<file path="config.mk">
export PLATFORM = ihp-sg13g2
export DESIGN_NAME = monobit_stream_gen
export DESIGN_NICKNAME = d
export VERILOG_FILES = /design/src/rtl/monobit_stream_gen.sv
export SDC_FILE = /design/constraint.sdc
export NUM_CORES = 1
export LEC_CHECK = 0
export BUFFER_PORTS_ARGS = -buffer_cell sg13g2_buf_2
export CORE_MARGIN = 24
export CORE_UTILIZATION = 55
export CTS_CLUSTER_SIZE = 8
export DETAILED_ROUTE_END_ITERATION = 6
export MAX_ROUTING_LAYER = Metal4
export PLACE_DENSITY_LB_ADDON = 0.05
export SLEW_MARGIN = 0
export SYNTH_ARGS = -nofsm -noshare
export SYNTH_HDL_FRONTEND = slang
export SYNTH_SLANG_ARGS = --single-unit
</file>
<file path="constraint.sdc">
create_clock -name clk -period 3.9 [get_ports clk]
set_clock_uncertainty 0.1 [all_clocks]
set_input_delay 0.39 -clock clk [delete_from_list [all_inputs] [get_ports clk]]
set_output_delay 0.39 -clock clk [all_outputs]
set_load 0.005 [all_outputs]
</file>
<file path="src/rtl/monobit_stream_gen.sv">
// Framed bit-serial stimulus source for the monobit tester: LFSR-biased or fixed-pattern
// blocks over a valid/ready handshake, with an on-chip count of emitted ones.
module monobit_stream_gen #(
    parameter int LEN_W  = 8,
    parameter int LFSR_W = 16
) (
    input  logic              clk,
    input  logic              rst_n,
    input  logic              ena,
    input  logic              start,
    input  logic [1:0]        mode,
    input  logic [7:0]        bias,
    input  logic              seed_load,
    input  logic [LFSR_W-1:0] seed,
    input  logic [LEN_W-1:0]  block_len,
    output logic              bit_out,
    output logic              bit_valid,
    input  logic              bit_ready,
    output logic              bit_last,
    output logic              busy,
    output logic              done,
    output logic [LEN_W:0]    ones_count
);

    localparam logic [LFSR_W-1:0] SEED_DEFAULT = LFSR_W'(16'hACE1);
    localparam logic [LFSR_W-1:0] LFSR_POLY    = LFSR_W'(16'hB400);

    typedef enum logic [1:0] {
        S_IDLE = 2'd0,
        S_RUN  = 2'd1,
        S_DONE = 2'd2
    } state_t;

    state_t            r_state;
    logic [LFSR_W-1:0] r_lfsr;
    logic              r_phase;
    logic [1:0]        r_mode;
    logic [7:0]        r_bias;
    logic [LEN_W:0]    r_remaining;
    logic [LEN_W:0]    r_ones;
    logic              r_bit_out;
    logic              r_bit_valid;
    logic              r_bit_last;
    logic              r_busy;
    logic              r_done;

    logic [LFSR_W-1:0] w_seed_val;
    logic [LFSR_W-1:0] w_start_lfsr;
    logic [LEN_W:0]    w_len;
    logic              w_accept;
    logic [LFSR_W-1:0] w_lfsr_step;
    logic [LFSR_W-1:0] w_run_lfsr;
    logic              w_run_phase;

    // Bit generator evaluated on the state the next beat will present.
    function automatic logic gen_bit(input logic [1:0] md, input logic [7:0] bs,
                                     input logic [7:0] lf_low, input logic ph);
        case (md)
            2'd0:    return (lf_low < bs);
            2'd1:    return 1'b1;
            2'd2:    return 1'b0;
            default: return ph;
        endcase
    endfunction

    always_comb begin
        w_seed_val   = (seed == '0) ? SEED_DEFAULT : seed;
        w_start_lfsr = seed_load ? w_seed_val : r_lfsr;
        w_len        = (block_len == '0) ? {1'b1, {LEN_W{1'b0}}} : {1'b0, block_len};
        w_accept     = r_bit_valid & bit_ready;
        w_lfsr_step  = {1'b0, r_lfsr[LFSR_W-1:1]} ^ (r_lfsr[0] ? LFSR_POLY : '0);
        w_run_lfsr   = (r_mode == 2'd0) ? w_lfsr_step : r_lfsr;
        w_run_phase  = (r_mode == 2'd3) ? ~r_phase : r_phase;
    end

    always_ff @(posedge clk or negedge rst_n) begin
        if (!rst_n) begin
            r_state     <= S_IDLE;
            r_lfsr      <= SEED_DEFAULT;
            r_phase     <= 1'b1;
            r_mode      <= 2'd0;
            r_bias      <= 8'd0;
            r_remaining <= '0;
            r_ones      <= '0;
            r_bit_out   <= 1'b0;
            r_bit_valid <= 1'b0;
            r_bit_last  <= 1'b0;
            r_busy      <= 1'b0;
            r_done      <= 1'b0;
        end else if (ena) begin
            r_done <= 1'b0;
            case (r_state)
                S_IDLE: begin
                    if (seed_load) begin
                        r_lfsr <= w_seed_val;
                    end
                    // A seed loaded alongside start is already visible to the first bit.
                    if (start) begin
                        r_state     <= S_RUN;
                        r_mode      <= mode;
                        r_bias      <= bias;
                        r_remaining <= w_len;
                        r_phase     <= 1'b1;
                        r_ones      <= '0;
                        r_bit_valid <= 1'b1;
                        r_bit_out   <= gen_bit(mode, bias, w_start_lfsr[7:0], 1'b1);
                        r_bit_last  <= (w_len == (LEN_W+1)'(1));
                        r_busy      <= 1'b1;
                    end
                end
                S_RUN: begin
                    if (w_accept) begin
                        r_ones      <= r_ones + (LEN_W+1)'(r_bit_out);
                        r_remaining <= r_remaining - (LEN_W+1)'(1);
                        r_lfsr      <= w_run_lfsr;
                        r_phase     <= w_run_phase;
                        if (r_bit_last) begin
                            r_state     <= S_DONE;
                            r_bit_valid <= 1'b0;
                            r_bit_out   <= 1'b0;
                            r_bit_last  <= 1'b0;
                            r_done      <= 1'b1;
                        end else begin
                            r_bit_out  <= gen_bit(r_mode, r_bias, w_run_lfsr[7:0], w_run_phase);
                            r_bit_last <= (r_remaining == (LEN_W+1)'(2));
                        end
                    end
                end
                S_DONE: begin
                    r_state <= S_IDLE;
                    r_busy  <= 1'b0;
                end
                default: begin
                    r_state <= S_IDLE;
                end
            endcase
        end
    end

    assign bit_out    = r_bit_out;
    assign bit_valid  = r_bit_valid;
    assign bit_last   = r_bit_last;
    assign busy       = r_busy;
    assign done       = r_done;
    assign ones_count = r_ones;

endmodule
</file>
==> flow_summary.json, run 1 <==
{
  "viasPerCell": 6.449,
  "cap_violations": 0,
  "yosys_warnings": 1,
  "cp_slowest_cell": "nand4_1",
  "worst_hold_path_type": "flip-flop to flip-flop",
  "yosys.area.top_type_share_pct": 45.97,
  "drc": 0,
  "drt_iter0_drc": 244,
  "clock-sinks": 52,
  "die_area_um2": 22020,
  "grt_pass1_vias": 2939,
  "taps": 0,
  "crit_top_cell": "nand4_1",
  "hold_viol": 0,
  "multi_input_area_um2": 2705,
  "track_usage_pct": 9.800,
  "wl_per_cell_um": 25.19,
  "power_density_nw_per_um2": 299.5,
  "critPathMaxStageDelay_ps": 230,
  "dp_hpwl_um": 8913,
  "yosysTopAreaCell": "dfrbpq_1",
  "dr.pass1.iters": 4,
  "synth.distinct_cells": 28,
  "layout-drive-gt1-share_pct": 14.74,
  "die_x_um": 148.4,
  "ant_nets": 0,
  "min_from": "done",
  "fin_crit_ps": 1590,
  "io_buffer_count": 53,
  "cts_buffers": 9,
  "drv_fanout": 0,
  "rows": 25,
  "routed_wl_um": 11110,
  "clk_pin_slew_ps": 50,
  "rr_endpoint": "bit_out",
  "critical_path.max_fanout": 6,
  "synth.avg_cell_area_um2": 15.23,
  "synth.cell_area_um2": 5543,
  "cp.arrival_ps": 1610,
  "relSlewSlack_pct": 83.90,
  "dr_wl_metal4_um": 371,
  "ff_latch_area_um2": 2547,
  "cts_tree": "built",
  "layout_common_cells": "53 x buf_2, 52 x dfrbpq_1, 42 x o21ai_1, 36 x inv_1, 30 x a22oi_1",
  "start_util_pct": 58.47,
  "overflow": 0,
  "outcome": "completed",
  "clock_latency_ps": 240,
  "vias": 2844,
  "synth_area_leaders": "dfrbpq_1 46%, o21ai_1 6.9%, a22oi_1 5.9%",
  "setup_viol": 0,
  "die_h_um": 148.4,
  "ctsHoldBuffers": 0,
  "antenna_found_initial": 0,
  "io_pins": 54,
  "tightest_slew_ps": 403.7,
  "ys_seq_area_share_pct": 45.97,
  "vdd_drop_max_uv": 2436,
  "area.growth.synth_to_final_pct": 12.73,
  "fin_crit_sh_pct": 40.78,
  "cts_setup_buffers": 0,
  "ys_seq_elements": 52,
  "layout_commonest_cell": "buf_2",
  "syn-instance-count": 364,
  "core_area_um2": 9480,
  "max_freq_ghz": 0.6288,
  "p_total_mw": 1.871,
  "grt_pass1_wl_um": 17740,
  "report.final.slew_viol_count": 0,
  "endpoint_kind": "flip-flop",
  "min_path_cells": 2,
  "p_leak_nw": 232.7,
  "required_ps": 3920,
  "wl_metal3_um": 5054,
  "ff2ff_path_depth": 8,
  "nets": 479,
  "grt_max_degree": 9,
  "clockRootBuffer": "buf_4",
  "cp_cell_sequence": "buf_2 > nor4_1 > nand4_1 > buf_1 > a21oi_1 > a221oi_1 > o21ai_1 > a21o_1 > nand4_1",
  "syn_nets": 404,
  "r2r_setup_slack_ps": 2340,
  "hold-path-endpoint": "done",
  "cts_buffer_depth": 2,
  "h-tree-depth": 3,
  "rsz0062_at_grt": "no",
  "place.gp.congestion": 0.6107,
  "path_class": "input port to flip-flop",
  "finalSetupTns_ps": 0,
  "num_antenna_cells": 0,
  "metal2_length_um": 5682,
  "reg2reg_from": "r_mode[0]",
  "cts_resized": 0,
  "fill_cells": 492,
  "cp-start-kind": "input port"
}
==> cell usage after synthesis, drive strengths merged <==
| cell type | instances |
|---|---|
| a21o | 6 |
| a21oi | 25 |
| a221oi | 1 |
| a22oi | 30 |
| and2 | 3 |
| and3 | 2 |
| and4 | 2 |
| buf | 15 |
| dfrbpq | 52 |
| inv | 32 |
| mux2 | 17 |
| nand2 | 27 |
| nand2b | 13 |
| nand3 | 17 |
| nand3b | 6 |
| nand4 | 3 |
| nor2 | 29 |
| nor2b | 1 |
| nor3 | 13 |
| nor4 | 9 |
| o21ai | 42 |
| or2 | 3 |
| or4 | 2 |
| xnor2 | 4 |
| xor2 | 10 |
==> where the power goes <==
group,internal [mW],switching (mW)
Combinational,0.245,0.311
Clock,0.0881,0.114
Sequential,0.989,0.124
Total,1.32,0.549
==> through the flow <==
| step | cells | hold slack [ps] | worst slack (ps) | utilization (%) | area [µm²] |
|---|---|---|---|---|---|
| 2_1_floorplan | 364 | 170.8 | 2390 | - | 5543 |
| 3_3_place_gp | 428 | 184.8 | 2140 | 64.31 | 6096 |
| 3_5_place_dp | 428 | 184.4 | 2118 | 64.31 | 6096 |
| 4_1_cts | 441 | 202.2 | 2347 | 65.91 | 6249 |
| 5_1_grt | 441 | 217.5 | 2150 | 65.91 | 6249 |
| 6_report | 441 | 198.3 | 2310 | 65.91 | 6249 |
==> sequential cells by signal, indices dropped and copies added, names as in the netlist <==
signal / cells
r_phase: 1
done: 1
ones_count: 9
r_lfsr: 16
r_bias: 8
busy: 1
bit_last: 1
bit_out: 1
r_remaining: 9
r_state: 2
bit_valid: 1
r_mode: 2
==> layout make-up <==
| cell class | instances | area share, % |
|---|---|---|
| timing repair buffer | 79 | 10.71 |
| inverter | 32 | 2.787 |
| clock buffer | 9 | 2.091 |
| clock inverter | 4 | 0.3484 |
| sequential | 52 | 40.77 |
| multi-input combinational | 265 | 43.29 |
==> layer usage <==
layer	up-vias	track usage [%]	share of wire (%)
Metal5	-	-	0
Metal4	0	0.1679	3.3
Metal3	77	11.53	45
Metal2	1288	17.17	51
Metal1	1479	-	-
==> worst max path at each step <==
stage | slack [ps] | endpoint | from | depth (start not counted)
6_report | 2310 | bit_out | seed[8] | 9
5_1_grt | 2150 | bit_out | r_mode[0] | 8
4_1_cts | 2350 | bit_out | seed[8] | 9
3_5_place_dp | 2120 | bit_out | seed[8] | 9
3_3_place_gp | 2140 | bit_out | seed[8] | 9
2_1_floorplan | 2390 | ones_count[8] | bit_ready | 7
==> critical path, delay by kind of cell <==
family                 cells  cell delay [ps]
buffers and inverters      2              230
AND/OR/NAND/NOR            3              470
AO/OA/AOI/OAI              4              500
==> logic make-up (layout without fill, tap and decap cells) <==
group                     after synthesis  count (layout)  synth area share (%)
and+or+nand+nor                       130             130                 20.89
muxes                                  17              17                 5.566
buffers and inverters                  47             124                 5.238
DFF                                    52              52                 45.97
AOI/OAI and AO/OA                     104             104                 18.67
xor gates and xnor gates               14              14                 3.667
No activity file was read; power rests on OpenSTA's default activity.
==> inputs of run 2 (changes only) <==
--- a/config.mk
+++ b/config.mk
@@ -5,9 +5,10 @@
 export SDC_FILE = /design/constraint.sdc
 export NUM_CORES = 1
 export LEC_CHECK = 0
+export ABC_AREA = 1
 export BUFFER_PORTS_ARGS = -buffer_cell sg13g2_buf_2
 export CORE_MARGIN = 24
-export CORE_UTILIZATION = 55
+export CORE_UTILIZATION = 52
 export CTS_CLUSTER_SIZE = 8
 export DETAILED_ROUTE_END_ITERATION = 6
 export MAX_ROUTING_LAYER = Metal4
==> constraint.sdc (replaced) <==
create_clock -name clk -period 1.3 [get_ports clk]
set_clock_uncertainty 0.1 [all_clocks]
set_input_delay 0.13 -clock clk [delete_from_list [all_inputs] [get_ports clk]]
set_output_delay 0.13 -clock clk [all_outputs]
set_load 0.005 [all_outputs]
==> run 2 against run 1 <==
  * The flow now finishes with violations (negative setup slack)
  * Final cell count rose by 41%
  * Clock-buffer cell count did not move
  * Core utilization rose by 14 points
  * Synthesized cell count rose by 13%
  * Critical path depth rose by 6
  * Synthesized area rose by 0.29%
  * Critical path type is now flip-flop to flip-flop
  * Critical endpoint unchanged
==> flow_summary.json, run 2 <==
{
  "path_class": "flip-flop to flip-flop",
  "synthMuxAreaShare_pct": 0.6528,
  "grt_pass1_wl_um": 20290,
  "largest_reg_flops": 16,
  "power_density_nw_per_um2": 1005,
  "cts_buffer_depth": 2,
  "clock-sinks": 52,
  "overflow": 0,
  "p_clk_share_pct": 7.7,
  "relSlewSlack_pct": 91.09,
  "viasPerCell": 5.623,
  "cts_tree": "built",
  "io_pins": 54,
  "place.gp.congestion": 0.5921,
  "holdWs_ps": 16.82,
  "die_area_um2": 22920,
  "vdd_drop_max_uv": 9688,
  "fin_crit_ps": 1487,
  "place_ws_ps": -247.6,
  "dp_hpwl_um": 9858,
  "clk_pin_slew_ps": 50,
  "nets": 658,
  "final_util_pct": 79.53,
  "r2r_setup_slack_ps": -190,
  "die_x_um": 151.4,
  "outcome": "finished with violations",
  "report.final.slew_viol_count": 0,
  "ys_seq_elements": 52,
  "layout_setup_ws_ps": -187.1,
  "violations": "negative setup slack",
  "fill_cells": 426,
  "taps": 0,
  "required_ps": 1320,
  "min_from": "block_len[4]",
  "yosysTopAreaCell": "dfrbpq_1",
  "rr_endpoint": "bit_out",
  "reg2reg_from": "r_mode[0]",
  "synth.cell_area_um2": 5559,
  "cp.arrival_ps": 1510,
  "syn_nets": 452,
  "yosys.area_share.xor_xnor_pct": 1.306,
  "layout_commonest_cell": "buf_1",
  "syn-instance-count": 412,
  "grt_pass1_vias": 3362,
  "final_cell_count_no_fill": 620,
  "ant_nets": 0,
  "core_area_um2": 10140,
  "synth_area_leaders": "dfrbpq_1 46%, nand2_1 10%, o21ai_1 9.1%",
  "routed_wl_um": 13930,
  "layout-drive-gt1-share_pct": 33.06,
  "wl_per_cell_um": 22.47,
  "drc": 0,
  "min_path_cells": 3,
  "largest-register": "r_lfsr",
  "max_freq_ghz": 0.6725,
  "io_buffer_count": 53,
  "power_switching_mw": 2.758,
  "cp-start-kind": "flip-flop",
  "synth.distinct_cells": 33,
  "tightest_slew_ps": 223.5,
  "ys.flop_type": "dfrbpq_1",
  "switching_share_pct": 34.03,
  "internal_power_mw": 5.345,
  "start_util_pct": 54.81,
  "synth.avg_cell_area_um2": 13.49,
  "fin_crit_sh_pct": 114.4,
  "dr.pass1.iters": 4,
  "critical_path.max_fanout": 8,
  "dp_cells": 552,
  "synth_common_cells": "77 x nand2_1, 56 x o21ai_1, 54 x inv_1, 52 x dfrbpq_1, 51 x nor2_1",
  "synth_comb_area_leader": "simple AND/OR/NAND/NOR gates",
  "p_leak_nw": 196.3,
  "yosys.area.top_type_share_pct": 45.83,
  "die_h_um": 151.4,
  "grt_max_degree": 9,
  "cp-startpoint": "r_mode[0]",
  "vias": 3486,
  "setup_viol": 22,
  "endpoint_kind": "flip-flop",
  "antenna_found_initial": 0,
  "num_antenna_cells": 0,
  "ys_seq_area_share_pct": 45.83,
  "rsz0062_at_grt": "yes",
  "yosys_warnings": 1,
  "combPwrFrac_pct": 49.7,
  "rows": 26,
  "layout_common_cells": "98 x buf_1, 75 x buf_2, 56 x o21ai_1, 51 x inv_1, 47 x nand2_1",
  "hold_viol": 0,
  "cts_buffers": 9,
  "yosysMostFrequentCell": "nand2_1",
  "clockRootBuffer": "buf_4",
  "synth-compound-area-share_pct": 17.65,
  "drv_fanout": 0,
  "worst_hold_path_type": "input port to flip-flop",
  "hold-path-endpoint": "r_remaining[4]",
  "finalSetupTns_ps": -745.6,
  "ff2ff_path_depth": 15,
  "h-tree-depth": 3,
  "cap_violations": 0,
  "track_usage_pct": 10.40,
  "synth-simple-area-share_pct": 26.21,
  "clock_latency_ps": 230,
  "p_seq_share_pct": 42.7,
  "drt_iter0_drc": 293,
  "area.growth.synth_to_final_pct": 45.10
}
-- run 2: cell types whose count changed after synthesis, sizes merged, moves of 6 or more --
cell / change
nor2: +25
inv: +25
nand3b: -6
mux2: -15
nor4: -6
xor2: -7
nand2b: -8
a22oi: -15
nor2b: +6
o21ai: +14
nand2: +51
-- run 2: worst max-delay path by stage --
| stage | end | slack (ps) | depth (start not counted) |
|---|---|---|---|
| after detailed placement | bit_out | -250 | 19 |
| final | bit_out | -190 | 15 |
| after floorplan | r_bias[2] | -70 | 11 |
| after global placement | bit_out | -220 | 19 |
| after CTS | bit_out | -80 | 14 |
| after global routing | bit_out | -250 | 15 |
-- run 2: kinds of logic (layout without fill, tap and decap cells) --
| family | after synthesis | in the layout |
|---|---|---|
| compound gates | 102 | 102 |
| xor+xnor | 5 | 5 |
| simple gates | 182 | 182 |
| mux | 2 | 2 |
| flops | 52 | 52 |
| buf+inv | 69 | 277 |
-- run 2: per-stage QoR --
step / instance area [µm²] / total power, mW
floorplan: 5590 / 5.168
global placement: 6722 / 6.150
detailed placement: 6722 / 6.231
CTS: 7161 / 6.992
global route: 8067 / 8.608
finish: 8067 / 8.103
-- run 2: worst max-delay path, cell delays in order (launching register included) --
cell	delay (ps)
dfrbpq_2	200
nor2_2	160
buf_1	110
o21ai_1	90
buf_1	100
a22oi_1	90
nand2_1	110
nand2_2	50
nand2_2	50
nand2_2	30
nand2_2	50
nand2_2	30
nand2_2	50
nand2_2	50
a21oi_2	60
nand2_1	30
-- run 2: area by class of cell --
cell class	instances	area, µm²	area share, %
multi-input combinational	291	2867	35.54
sequential	52	2562	31.76
timing repair buffer	207	2132	26.43
inverter	57	353.8	4.386
clock buffer	9	130.6	1.619
clock inverter	4	21.77	0.2699
-- run 2: power by group through the flow --
stage / combinational [mW] / sequential [mW] / clock (mW)
global route: 4.41 / 3.50 / 0.697
finish: 4.02 / 3.46 / 0.622
CTS: 2.95 / 3.41 / 0.639
floorplan: 1.78 / 3.39 / 0
detailed placement: 2.80 / 3.43 / 0
global placement: 2.74 / 3.41 / 0
-- run 2: timing repair --
item,in CTS,in global routing
setup buffers,6,38
setup endpoints to repair,15,39
endpoints found under the hold margin,12,0
resized for setup,14,119
pin swaps,9,22
hold buffers,12,0
-- run 2: layer usage --
metal	wire (µm)	GRT usage (%)	part of all wire [%]
Metal2	7280	18.26	52
Metal3	5925	12.13	43
Metal4	722	0.2898	5.2
Metal5	0	-	0
==> inputs of run 3 (changes only) <==
==> constraint.sdc (replaced) <==
create_clock -name clk -period 1.3 [get_ports clk]
set_clock_uncertainty 0.1 [all_clocks]
set_input_delay 0.325 -clock clk [delete_from_list [all_inputs] [get_ports clk]]
set_output_delay 0.325 -clock clk [all_outputs]
set_load 0.005 [all_outputs]
==> run 3 against run 2 <==
  * Total power down 6.0%
  * Critical path depth down 3
  * Wire length down 8.4%
  * Sequential share of layout area up 2.2 points
  * Maximum frequency up 9.9%
  * Via count down 6.7%
  * The run still ends with negative setup slack unresolved
  * First-iteration DRC count down 33%
  * Sequential power about the same
==> flow_summary.json, run 3 (synthesis results as in run 2) <==
{
  "drv_fanout": 0,
  "dp_hpwl_um": 9788,
  "vias": 3251,
  "place.gp.congestion": 0.6018,
  "fill_cells": 516,
  "cap_violations": 0,
  "p_leak_nw": 207.2,
  "die_h_um": 151.4,
  "cp.arrival_ps": 1350,
  "report.final.slew_viol_count": 0,
  "tightest_slew_ps": 260.4,
  "num_antenna_cells": 0,
  "largest-register": "r_lfsr",
  "drc": 0,
  "fin_crit_ps": 1353,
  "h-tree-depth": 3,
  "metal2_length_um": 6691,
  "ff2ff_path_depth": 12,
  "cp-start-kind": "flip-flop",
  "antenna_found_initial": 0,
  "clock_latency_ps": 230,
  "layout_common_cells": "91 x buf_1, 69 x buf_2, 56 x o21ai_1, 52 x inv_1, 48 x nand2_1",
  "rows": 26,
  "die_x_um": 151.4,
  "drt_iter0_drc": 197,
  "final_area_um2": 7552,
  "worst_hold_path_type": "input port to flip-flop",
  "grt_max_degree": 9,
  "holdWs_ps": 162.9,
  "wl_per_cell_um": 21.60,
  "power_density_nw_per_um2": 1008,
  "vdd_drop_max_uv": 9401,
  "ant_nets": 0,
  "r2r_setup_slack_ps": -50,
  "layout-drive-gt1-share_pct": 30.29,
  "core_area_um2": 10140,
  "critical_path.max_fanout": 4,
  "clock-sinks": 52,
  "area.growth.synth_to_final_pct": 35.84,
  "clk_pin_slew_ps": 50,
  "outcome": "finished with violations",
  "place_area_um2": 6809,
  "io_pins": 54,
  "required_ps": 1290,
  "track_usage_pct": 10.04,
  "io_buffer_count": 53,
  "fin_crit_sh_pct": 104.1,
  "min_path_cells": 3,
  "largest_reg_flops": 16,
  "dr_wl_metal4_um": 396,
  "multi_input_area_um2": 2791,
  "setup_viol": 13,
  "wl_metal3_um": 5677,
  "hold_viol": 0,
  "rsz0062_at_grt": "yes",
  "routed_wl_um": 12770,
  "layout_setup_ws_ps": -52.80,
  "grt_pass1_wl_um": 19680,
  "cts_buffer_depth": 2,
  "die_area_um2": 22920,
  "start_util_pct": 54.81,
  "cts_tree": "built",
  "max_freq_ghz": 0.7392,
  "viasPerCell": 5.501,
  "taps": 0,
  "cts_buffers": 9,
  "path_class": "flip-flop to flip-flop",
  "grt_pass1_vias": 3278,
  "ctsHoldBuffers": 0,
  "nets": 629,
  "clockRootBuffer": "buf_4",
  "layout_commonest_cell": "buf_1",
  "overflow": 0,
  "violations": "negative setup slack",
  "dr.pass1.iters": 4,
  "relSlewSlack_pct": 89.62,
  "endpoint_kind": "flip-flop",
  "ff_latch_area_um2": 2562,
  "p_total_mw": 7.615
}
-- run 3: cell count changes in the layout (fill, tap and decap cells not counted), sizes merged --
cell / delta
buf: -17
dlygate4sd3: -12
-- run 3: timing repair --
| item | in CTS | in global routing |
|---|---|---|
| pin swaps | 9 | 19 |
| setup buffers | 9 | 15 |
| gates resized for setup | 19 | 76 |
| endpoints found under the setup margin | 29 | 43 |
| gates cloned | 0 | 0 |
-- run 3: report_power, final --
| group | internal, mW | switching, mW |
|---|---|---|
| clock | 0.265 | 0.355 |
| combinational | 1.65 | 1.91 |
| sequential | 3.14 | 0.288 |
-- run 3: path summary, 6_finish.rpt --
kind / start / end
max: bit_valid / r_mode[1]
min: mode[0] / r_mode[0]
max reg2reg: bit_valid / r_mode[1]
min reg2reg: r_lfsr[9] / r_lfsr[9]
max in group asynchronous: rst_n / ones_count[6]
min in group asynchronous: rst_n / r_remaining[6]
-- run 3: cell type report --
class                      instances  share of cell area (%)
clock buffer                       9                   1.730
clock inverter                     4                  0.2883
inverter                          57                   4.517
multi-input combinational        291                   36.95
sequential                        52                   33.93
timing repair buffer             178                   22.59
-- run 3: routing by layer --
metal,track usage (%),up-vias,share of wire (%)
Metal5,-,-,0
Metal4,0,0,3.1
Metal3,11.88,65,44
Metal2,17.70,1437,52
Metal1,-,1749,-
-- run 3: critical path, cell delays in order, from the launching register on --
cell and delay (ps):
dfrbpq_1 200, nand2_2 50, a21oi_2 80, inv_2 40, nor2_2 80, inv_4 40
nor2_2 110, inv_2 70, nor2_2 140, buf_2 140, buf_8 80, nand2_2 40
o21ai_1 50
-- run 3: through the flow --
stage          std cells  setup TNS [ps]  utilization (%)  worst slack (ps)
2_1_floorplan        412           -3162                -            -161.1
3_3_place_gp         557           -5536            67.14            -214.3
3_5_place_dp         557           -6474            67.14            -267.4
4_1_cts              579          -39.54            69.95            -27.20
5_1_grt              591           -1997            74.45            -133.0
6_report             591          -372.5            74.45            -52.80
